File: src/rtl/alu_bist_if.sv
// alu_bist_if: groups the BIST start/status and ALU drive/return signals.
// The master side is the BIST driver; the slave side is the ALU/test harness.
// Optional i_abort port is present only when ALU_BIST_ABORT_EN is defined.
interface alu_bist_if #(
  parameter int WIDTH = 32
);
  logic             i_start;
  logic [WIDTH-1:0] i_alu_data;
`ifdef ALU_BIST_ABORT_EN
  logic             i_abort;
`endif
  logic [3:0]       o_alu_op;
  logic [WIDTH-1:0] o_operand_a;
  logic [WIDTH-1:0] o_operand_b;
  logic             o_busy;
  logic             o_done;
  logic             o_pass;
  logic [WIDTH-1:0] o_signature;

  modport master (
`ifdef ALU_BIST_ABORT_EN
    input  i_abort,
`endif
    input  i_start,
    input  i_alu_data,
    output o_alu_op,
    output o_operand_a,
    output o_operand_b,
    output o_busy,
    output o_done,
    output o_pass,
    output o_signature
  );

  modport slave (
`ifdef ALU_BIST_ABORT_EN
    output i_abort,
`endif
    output i_start,
    output i_alu_data,
    input  o_alu_op,
    input  o_operand_a,
    input  o_operand_b,
    input  o_busy,
    input  o_done,
    input  o_pass,
    input  o_signature
  );
endinterface

File: src/rtl/alu_bist_driver.sv
// alu_bist_driver: BIST initiator for the RV32I ALU. Sweeps op codes
// 0..NUM_OPS-1, each over N_VECTORS LFSR operand pairs, folds every ALU
// result into a MISR and compares the final signature with GOLDEN_SIG.
// Optional feature macro: ALU_BIST_ABORT_EN (adds i_abort to stop a test).
module alu_bist_driver #(
  parameter int               WIDTH      = 32,
  parameter int               NUM_OPS    = 11,
  parameter int               N_VECTORS  = 64,
  parameter logic [WIDTH-1:0] LFSR_SEED  = WIDTH'(32'hACE1_2468),
  parameter logic [WIDTH-1:0] GOLDEN_SIG = '0
) (
  input  logic       i_clk,
  input  logic       i_reset,
  alu_bist_if.master bus
);

  localparam logic [WIDTH-1:0] POLY     = WIDTH'(32'h8020_0003);
  localparam int               HALF     = WIDTH / 2;
  localparam int               VW       = (N_VECTORS > 1) ? $clog2(N_VECTORS) : 1;
  localparam logic [VW-1:0]    VEC_LAST = VW'(N_VECTORS - 1);
  localparam logic [3:0]       OP_LAST  = 4'(NUM_OPS - 1);

  typedef enum logic [1:0] {IDLE, RUN, CHECK, DONE} state_t;

  // Galois right-shift LFSR step.
  function automatic logic [WIDTH-1:0] lfsr_step(input logic [WIDTH-1:0] v);
    return (v >> 1) ^ (v[0] ? POLY : '0);
  endfunction

  // Fold one ALU result into the left-shifting MISR.
  function automatic logic [WIDTH-1:0] misr_fold(input logic [WIDTH-1:0] sig,
                                                 input logic [WIDTH-1:0] data);
    return {sig[WIDTH-2:0], 1'b0} ^ (sig[WIDTH-1] ? POLY : '0) ^ data;
  endfunction

  // Operand B is operand A rotated by half the word.
  function automatic logic [WIDTH-1:0] rot_half(input logic [WIDTH-1:0] v);
    return {v[HALF-1:0], v[WIDTH-1:HALF]};
  endfunction

  state_t           state_q, state_d;
  logic [WIDTH-1:0] lfsr_q, lfsr_d;
  logic [3:0]       op_cnt_q, op_cnt_d;
  logic [VW-1:0]    vec_cnt_q, vec_cnt_d;
  logic [3:0]       alu_op_q, alu_op_d;
  logic [WIDTH-1:0] opa_q, opa_d;
  logic [WIDTH-1:0] opb_q, opb_d;
  logic [WIDTH-1:0] sig_q, sig_d;
  logic             busy_q, busy_d;
  logic             done_q, done_d;
  logic             pass_q, pass_d;
  logic [WIDTH-1:0] lfsr_nxt;

  assign lfsr_nxt = lfsr_step(lfsr_q);

  // Next-state and next-output logic; everything holds unless a state acts on it.
  always_comb begin
    state_d   = state_q;
    lfsr_d    = lfsr_q;
    op_cnt_d  = op_cnt_q;
    vec_cnt_d = vec_cnt_q;
    alu_op_d  = alu_op_q;
    opa_d     = opa_q;
    opb_d     = opb_q;
    sig_d     = sig_q;
    pass_d    = pass_q;
`ifdef ALU_BIST_ABORT_EN
    if (bus.i_abort && (state_q == RUN || state_q == CHECK)) begin
      state_d = IDLE;
      pass_d  = 1'b0;
    end else
`endif
    begin
      case (state_q)
        IDLE, DONE: begin
          if (bus.i_start) begin
            state_d   = RUN;
            op_cnt_d  = '0;
            vec_cnt_d = '0;
            sig_d     = '0;
            lfsr_d    = LFSR_SEED;
            alu_op_d  = '0;
            opa_d     = LFSR_SEED;
            opb_d     = rot_half(LFSR_SEED);
            pass_d    = 1'b0;
          end
        end
        RUN: begin
          sig_d = misr_fold(sig_q, bus.i_alu_data);
          if (vec_cnt_q == VEC_LAST && op_cnt_q == OP_LAST) begin
            // Last sample: operands and op code stay on the final vector.
            state_d = CHECK;
          end else begin
            lfsr_d = lfsr_nxt;
            opa_d  = lfsr_nxt;
            opb_d  = rot_half(lfsr_nxt);
            if (vec_cnt_q == VEC_LAST) begin
              vec_cnt_d = '0;
              op_cnt_d  = op_cnt_q + 4'd1;
              alu_op_d  = op_cnt_q + 4'd1;
            end else begin
              vec_cnt_d = vec_cnt_q + VW'(1);
            end
          end
        end
        CHECK: begin
          pass_d  = (sig_q == GOLDEN_SIG);
          state_d = DONE;
        end
        default: state_d = IDLE;
      endcase
    end
    busy_d = (state_d == RUN) || (state_d == CHECK);
    done_d = (state_d == DONE);
  end

  // State and output registers with synchronous reset.
  always_ff @(posedge i_clk) begin
    if (i_reset) begin
      state_q   <= IDLE;
      lfsr_q    <= LFSR_SEED;
      op_cnt_q  <= '0;
      vec_cnt_q <= '0;
      alu_op_q  <= '0;
      opa_q     <= '0;
      opb_q     <= '0;
      sig_q     <= '0;
      busy_q    <= 1'b0;
      done_q    <= 1'b0;
      pass_q    <= 1'b0;
    end else begin
      state_q   <= state_d;
      lfsr_q    <= lfsr_d;
      op_cnt_q  <= op_cnt_d;
      vec_cnt_q <= vec_cnt_d;
      alu_op_q  <= alu_op_d;
      opa_q     <= opa_d;
      opb_q     <= opb_d;
      sig_q     <= sig_d;
      busy_q    <= busy_d;
      done_q    <= done_d;
      pass_q    <= pass_d;
    end
  end

  assign bus.o_alu_op    = alu_op_q;
  assign bus.o_operand_a = opa_q;
  assign bus.o_operand_b = opb_q;
  assign bus.o_busy      = busy_q;
  assign bus.o_done      = done_q;
  assign bus.o_pass      = pass_q;
  assign bus.o_signature = sig_q;

endmodule

File: src/flat_wrapper.sv
// flat-port wrapper written by rule: the top's interface ports become plain ports
module alu_bist_driver_flat 
#(
  parameter int               WIDTH      = 32,
  parameter int               NUM_OPS    = 11,
  parameter int               N_VECTORS  = 64,
  parameter logic [WIDTH-1:0] LFSR_SEED  = WIDTH'(32'hACE1_2468),
  parameter logic [WIDTH-1:0] GOLDEN_SIG = '0
)
  (i_clk, i_reset, bus_i_start, bus_i_alu_data, bus_o_alu_op, bus_o_operand_a, bus_o_operand_b, bus_o_busy, bus_o_done, bus_o_pass, bus_o_signature);
  alu_bist_if #(.WIDTH(WIDTH)) bus_i ();
  input  logic i_clk;
  input  logic i_reset;
  input wire logic [$bits(bus_i.i_start)-1:0] bus_i_start;
  input wire logic [$bits(bus_i.i_alu_data)-1:0] bus_i_alu_data;
  output wire logic [$bits(bus_i.o_alu_op)-1:0] bus_o_alu_op;
  output wire logic [$bits(bus_i.o_operand_a)-1:0] bus_o_operand_a;
  output wire logic [$bits(bus_i.o_operand_b)-1:0] bus_o_operand_b;
  output wire logic [$bits(bus_i.o_busy)-1:0] bus_o_busy;
  output wire logic [$bits(bus_i.o_done)-1:0] bus_o_done;
  output wire logic [$bits(bus_i.o_pass)-1:0] bus_o_pass;
  output wire logic [$bits(bus_i.o_signature)-1:0] bus_o_signature;
  assign bus_i.i_start = bus_i_start;
  assign bus_i.i_alu_data = bus_i_alu_data;
  assign bus_o_alu_op = bus_i.o_alu_op;
  assign bus_o_operand_a = bus_i.o_operand_a;
  assign bus_o_operand_b = bus_i.o_operand_b;
  assign bus_o_busy = bus_i.o_busy;
  assign bus_o_done = bus_i.o_done;
  assign bus_o_pass = bus_i.o_pass;
  assign bus_o_signature = bus_i.o_signature;
  alu_bist_driver #(.WIDTH(WIDTH), .NUM_OPS(NUM_OPS), .N_VECTORS(N_VECTORS), .LFSR_SEED(LFSR_SEED), .GOLDEN_SIG(GOLDEN_SIG)) u_core (.i_clk(i_clk), .i_reset(i_reset), .bus(bus_i));
endmodule
File: config.mk
export PLATFORM = asap7
export DESIGN_NAME = alu_bist_driver_flat
export DESIGN_NICKNAME = d
export VERILOG_FILES = /design/src/rtl/alu_bist_if.sv /design/src/rtl/alu_bist_driver.sv /design/src/flat_wrapper.sv
export SDC_FILE = /design/constraint.sdc
export NUM_CORES = 1
export LEC_CHECK = 0
export BUFFER_PORTS_ARGS = -buffer_cell BUFx2_ASAP7_75t_R
export CORE_UTILIZATION = 49
export CORNER = TC
export DETAILED_ROUTE_END_ITERATION = 10
export GPL_TIMING_DRIVEN = 0
export PLACE_DENSITY = 0.78
export SLEW_MARGIN = 30
export SYNTH_ARGS = -nofsm -noshare
export SYNTH_HDL_FRONTEND = slang
export SYNTH_SLANG_ARGS = --single-unit
File: constraint.sdc
# times in ps, capacitances in fF
create_clock -name i_clk -period 250 [get_ports i_clk]
set_clock_uncertainty 10 [all_clocks]
set_input_delay 12.5 -clock i_clk [delete_from_list [all_inputs] [get_ports i_clk]]
set_output_delay 12.5 -clock i_clk [all_outputs]
set_load 5 [all_outputs]
==> flow_summary.yaml, run 1 <==
run_status:
  outcome: "finished, violations left"
  violations: "setup timing"
sta:
  tightest_slew_ps: 83.11
  report.final.slew_viol_count: 0
  whs_ps: 8.065
  rsz0062_at_grt: "yes"
  fin_crit_ps: 271.8
  fin_crit_sh_pct: 108.7
  layout_setup_ws_ps: -21.83
  setup_viol: 55
  hold_violations: 0
  finalSetupTns_ps: -728.8
  max_freq_mhz: 3679
  max_slew_margin_pct: 74.03
critical_path:
  critPathLaunchType: "flop"
  worst-path-max-fanout: 7
  path_class: "reg -> reg"
  cp_slowest_cell: "DFFHQNx1"
  cp_cell_sequence: "OR3x2, OR2x6, OA31x2, BUFx6f, BUFx12f, AO22x2, NAND2x2"
  slowest_delay_ps: 62
  path_buf_inv: 2
  path_delay_family: "simple AND/OR/NAND/NOR gates"
  worstSetupEndpointType: "flop"
  cp.arrival_ps: 314
  worstPathRequired_ps: 292
cells_and_area:
  stdcell_area_sq_um: 90.61
  drive_gt1_share_pct: 60.43
  layout_commonest_cell: "BUFx2"
  diodes: 0
  finalNonFillerCells: 829
  final_cell_mix: "BUFx2 (238), DFFHQNx1 (90), INVx1 (88), AND2x2 (53)"
  nets: 773
  area_growth_pct: 34.47
global_route:
  grtUsagem3_pct: 20.56
  m4_usage_pct: 3.559
  grt_pass1_wl_um: 2408
  grt_use_total_pct: 9.834
  use_m2_pct: 20.27
  grt_pass1_vias: 5205
  grt_max_degree: 18
  grt.busiest_layer: "M3"
  overflow: 0
detailed_routing:
  ant_nets: 0
  drtIter0Drc: 70
  routed_wl_um: 1523
  wire_per_inst_um: 1.837
  drt_first_pass_iters: 4
  vias_per_cell: 6.444
  via_count: 5342
  drc: 0
power_and_ir_drop:
  ir_drop_mv: 5.861
  p_comb_share_pct: 24.9
  power.density_nw_per_um2: 12410
  switching_power_w: 0.0003260
  seqPwrFrac_pct: 42.7
  leakagePower_nw: 86.48
  p_clk_share_pct: 32.4
  p_int_w: 0.0007982
  switching_share_pct: 29.00
flow_run:
  drv_cap: 0
die:
  ios: 138
  initial_core_util_pct: 49.76
  rows: 43
  die_w_um: 13.73
  fp.dieH_um: 13.73
  core-area_sq_um: 135.4
  die_area_sq_um: 188.4
cts:
  cts_made_buffers: 9
  htreeDepth: 3
  clk_latency_ps: 68
  clk_pin_slew_ps: 33
  cts.path.max_buffers: 2
  numClockSinks: 92
  cts_tree: "done"
  cts_root_buf: "BUFx4"
synth:
  syn_area_per_cell_sq_um: 0.1296
  synth_flop_cell: "DFFHQNx1"
  yosysWarnings: 1
  synth_top_area_share_pct: 39.81
  yosysUniqueCellTypes: 39
  netlist_area_sq_um: 67.39
  syn_nets: 555
  netlist_instances: 520
  synth-seq-cells: 92
  synthArstFlopShare_pct: 0
  synthTopCellsByArea: "DFFHQNx1 (40%), BUFx2 (8.3%), XNOR2x2 (8.1%), AND2x2 (7.0%), INVx1 (6.0%)"
  yosysSeqAreaShare_pct: 39.81
  synth_area_leader_cell: "DFFHQNx1"
place:
  hpwl_um: 1074
  io_buffers: 137
  placed_cells: 743
  dpl_cell_area_sq_um: 80.34
  place_congestion: 0.5563
worst_hold_path:
  hp-class: "in -> reg"
## per-layer routing
metal	vias up	wire, um
M1	2120	-
M2	2785	563
M3	369	748
M4	68	157
M5	0	54
M6	0	0
M7	-	0
## sequential cells by signal, indices dropped and copies added (netlist names)
| register | flops |
|---|---|
| u_core.lfsr_q | 13 |
| u_core.bus.o_done | 1 |
| u_core.op_cnt_q | 4 |
| u_core.bus.o_operand_b | 31 |
| u_core.vec_cnt_q | 6 |
| u_core.bus.o_signature | 32 |
| u_core.bus.o_operand_a | 1 |
| u_core.state_q | 2 |
| u_core.bus.o_busy | 1 |
| u_core.bus.o_pass | 1 |
## power by group through the flow
stage / clock network (W) / logic (W) / registers [W]
floorplan: 0 / 0.000193 / 0.000495
detailed placement: 0 / 0.000249 / 0.000498
finish: 0.000365 / 0.000280 / 0.000480
global placement: 0 / 0.000247 / 0.000497
CTS: 0.000364 / 0.000274 / 0.000480
global route: 0.000378 / 0.000291 / 0.000481
## what timing repair did
item | 4_1_cts | 5_1_grt
gates cloned | 4 | 2
endpoints found under the setup margin | 55 | 79
setup buffers | 25 | 7
hold endpoints to repair | 45 | 2
gates resized for setup | 26 | 25
pin swaps | 19 | 12
hold buffers | 32 | 2
## worst min-delay path, delay by kind of cell
kind / cells / cell delay (ps)
buf+inv: 3 / 53
simple gates: 1 / 10
compound gates: 1 / 27
## cell usage after synthesis, drive strengths merged, types with 2 or more instances
| master | number |
|---|---|
| INV | 94 |
| DFFHQN | 92 |
| BUF | 83 |
| AND2 | 54 |
| AO32 | 34 |
| XNOR2 | 34 |
| AO22 | 22 |
| NAND2 | 17 |
| AO221 | 15 |
| AND4 | 10 |
| AO21 | 9 |
| OAI22 | 9 |
| OR3 | 8 |
| AND3 | 7 |
| AOI21 | 4 |
| OA211 | 4 |
| MAJ | 3 |
| OR2 | 3 |
| AO31 | 2 |
| NOR2 | 2 |
| OA21 | 2 |
| OA31 | 2 |
| OAI21 | 2 |
| OR4 | 2 |
| XOR2 | 2 |
## area by class of cell
class	count	area (sq um)
fillers	643	44.80
multi-input cells	252	30.63
flip-flops and latches	92	26.86
repair buffers	206	16.17
plain buffers	83	7.130
inverters	94	4.228
well taps	86	2.508
clock buffers	12	2.231
clock inverters	4	0.8602
## cells by family after synthesis
logic type,after synthesis,share of synthesized area [%]
adder cells (fa/ha/maj),3,0.5842
flip-flops,92,39.81
AND/OR/NAND/NOR,105,14.67
AO/OA/AOI/OAI,107,20.60
buffers and inverters,177,15.77
XOR/XNOR,36,8.568
## stage by stage
stage	total power (W)	worst slack [ps]	utilization, %
finish	0.001124	-21.83	66.91
CTS	0.001118	-15.15	65.93
detailed placement	0.0007468	-33.79	59.32
global placement	0.0007439	-32.52	59.32
floorplan	0.0006882	-20.18	-
global route	0.001150	-27.13	66.91
## path summary, 6_finish.rpt
| path | to | cells after the start | startpoint | slack [ps] |
|---|---|---|---|---|
| hold / removal | u_core.vec_cnt_q[2]$_SDFFE_PP0P_ | 5 | i_reset | 8 |
| setup reg to reg | u_core.lfsr_q[16]$_SDFFE_PP1P_ | 7 | u_core.vec_cnt_q[2]$_SDFFE_PP0P_ | -22 |
| setup / recovery | u_core.lfsr_q[16]$_SDFFE_PP1P_ | 7 | u_core.vec_cnt_q[2]$_SDFFE_PP0P_ | -22 |
| hold reg to reg | u_core.vec_cnt_q[5]$_SDFFE_PP0P_ | 1 | u_core.vec_cnt_q[5]$_SDFFE_PP0P_ | 49 |
Note: power is estimated with default switching activity, not from simulation.
==> run 2: changes to the inputs <==
- PLACE_DENSITY: 0.78 -> 0.87
==> run 2 against run 1 <==
Net effect: the run ends with hold timing, setup timing unresolved; sequential share of layout area grew 0.49 points; utilization shrank 1.1 points; total power shrank 4.1%; register-to-register slack lost 4 ps; die area is the same; largest cell class unchanged; highest routed layer unchanged.
==> flow_summary.yaml, run 2 (synthesis gave the netlist of run 1 again) <==
sta:
  report.final.slew_viol_count: 0
  tightest_slew_ps: 84.39
  max_slew_margin_pct: 73.63
  max_freq_mhz: 3626
  setup_viol: 55
  whs_ps: -0.06965
  fin_crit_ps: 275.8
  hold_violations: 1
  fin_crit_sh_pct: 110.3
  layout_setup_ws_ps: -25.81
  finalSetupTns_ps: -995.3
  rsz0062_at_grt: "yes"
detailed_routing:
  drt_first_pass_iters: 4
  wl_m2_um: 548
  drc: 0
  vias_per_cell: 6.670
  dr_wl_m3_um: 754
  drtIter0Drc: 123
  m4WireLength_um: 182
  ant_nets: 0
  routed_wl_um: 1537
  wire_per_inst_um: 1.868
  via_count: 5489
cts:
  clk_pin_slew_ps: 29
  cts.path.max_buffers: 2
  htreeDepth: 3
  cts_tree: "done"
  clk_latency_ps: 68
  cts_made_buffers: 9
  cts_root_buf: "BUFx4"
  numClockSinks: 92
cells_and_area:
  layout_commonest_cell: "BUFx2"
  area_growth_pct: 32.28
  drive_gt1_share_pct: 59.97
  finalNonFillerCells: 823
  largest_reg_flops: 32
  diodes: 0
  nets: 767
  utilization_pct: 65.83
  final_cell_mix: "BUFx2 (234), DFFHQNx1 (90), INVx1 (88), AND2x2 (53), BUFx3 (35)"
  stdcell_area_sq_um: 89.14
place:
  place_congestion: 0.5516
  io_buffers: 137
  placed_cells: 743
  hpwl_um: 1103
  dpl_cell_area_sq_um: 80.34
  place_ws_ps: -33.95
die:
  ios: 138
  core-area_sq_um: 135.4
  rows: 43
  die_w_um: 13.73
  initial_core_util_pct: 49.76
  die_area_sq_um: 188.4
  fp.dieH_um: 13.73
critical_path:
  critPathLaunchType: "flop"
  worst-path-max-fanout: 7
  cp_slowest_cell: "DFFHQNx1"
  worstPathRequired_ps: 291
  slowest_delay_ps: 66
  path_class: "reg -> reg"
  cp.arrival_ps: 317
  worstSetupEndpointType: "flop"
  cp_cell_sequence: "OR3x2, OR2x6, OA31x2, BUFx6f, BUFx12f, AO22x2, NAND2x2"
global_route:
  grt_pass1_vias: 4966
  grt_pass1_wl_um: 2359
  overflow: 0
  grt_max_degree: 17
  grt_use_total_pct: 9.538
worst_hold_path:
  hp-class: "in -> reg"
power_and_ir_drop:
  leakagePower_nw: 84.58
  power.density_nw_per_um2: 12090
  ir_drop_mv: 3.812
run_status:
  outcome: "finished, violations left"
  violations: "hold timing, setup timing"
flow_run:
  drv_cap: 0
==> run 2: final timing paths <==
check | from | to | slack [ps] | depth (start not counted)
max | u_core.vec_cnt_q[1]$_SDFFE_PP0P_ | u_core.lfsr_q[21]$_SDFFE_PP1P_ | -26 | 7
min | bus_i_alu_data[9] | u_core.bus.o_signature[9]$_SDFFE_PP0P_ | -0.07 | 4
max reg2reg | u_core.vec_cnt_q[1]$_SDFFE_PP0P_ | u_core.lfsr_q[21]$_SDFFE_PP1P_ | -26 | 7
min reg2reg | u_core.bus.o_operand_b[4]$_SDFFE_PP0P_ | u_core.bus.o_operand_b[4]$_SDFFE_PP0P_ | 57 | 2
==> run 2: area by class of cell <==
| type | count | area [sq um] |
|---|---|---|
| sequential | 92 | 26.86 |
| clock buffer | 12 | 1.866 |
| tap | 86 | 2.508 |
| clock inverter | 4 | 0.6124 |
| buffer | 83 | 6.926 |
| timing repair buffer | 200 | 15.54 |
| multi-input combinational | 252 | 30.62 |
| fill | 614 | 46.28 |
| inverter | 94 | 4.214 |
==> run 2: stage by stage <==
stage	hold slack [ps]	power [W]
floorplan	24.62	0.0006882
global placement	48.96	0.0007436
detailed placement	49.87	0.0007473
CTS	0.05751	0.001066
global route	-0.4214	0.001101
finish	-0.06965	0.001078
==> run 2: report_power, final <==
group,switching [W],internal (W),leakage [nW]
clock,0.000163,0.000158,3.08
sequential,0.0000190,0.000460,20.6
combinational,0.000138,0.000139,60.9
total,0.000320,0.000758,84.6
==> run 2: worst max-delay path: cells and delay by family, from the launching register on <==
family / cells / cell delay, ps
buf+inv: 2 / 39
simple gates: 3 / 86
flops: 1 / 66
compound gates: 2 / 59
==> run 2: layer usage <==
metal / global-route usage, % / part of all wire [%]
M4: 3.496 / 12
M2: 20.74 / 36
M7: 0 / 0
M3: 19.02 / 49
M6: 0 / 0
M5: 3.280 / 3.3
==> run 2: repair_timing <==
action                                  in CTS  in global routing
endpoints found under the setup margin      56                 86
setup buffers                               21                 10
endpoints found under the hold margin       19                 22
gates cloned                                 3                  2
hold buffers                                 7                 22
pin swaps                                   15                 19
resized for setup                           18                 20
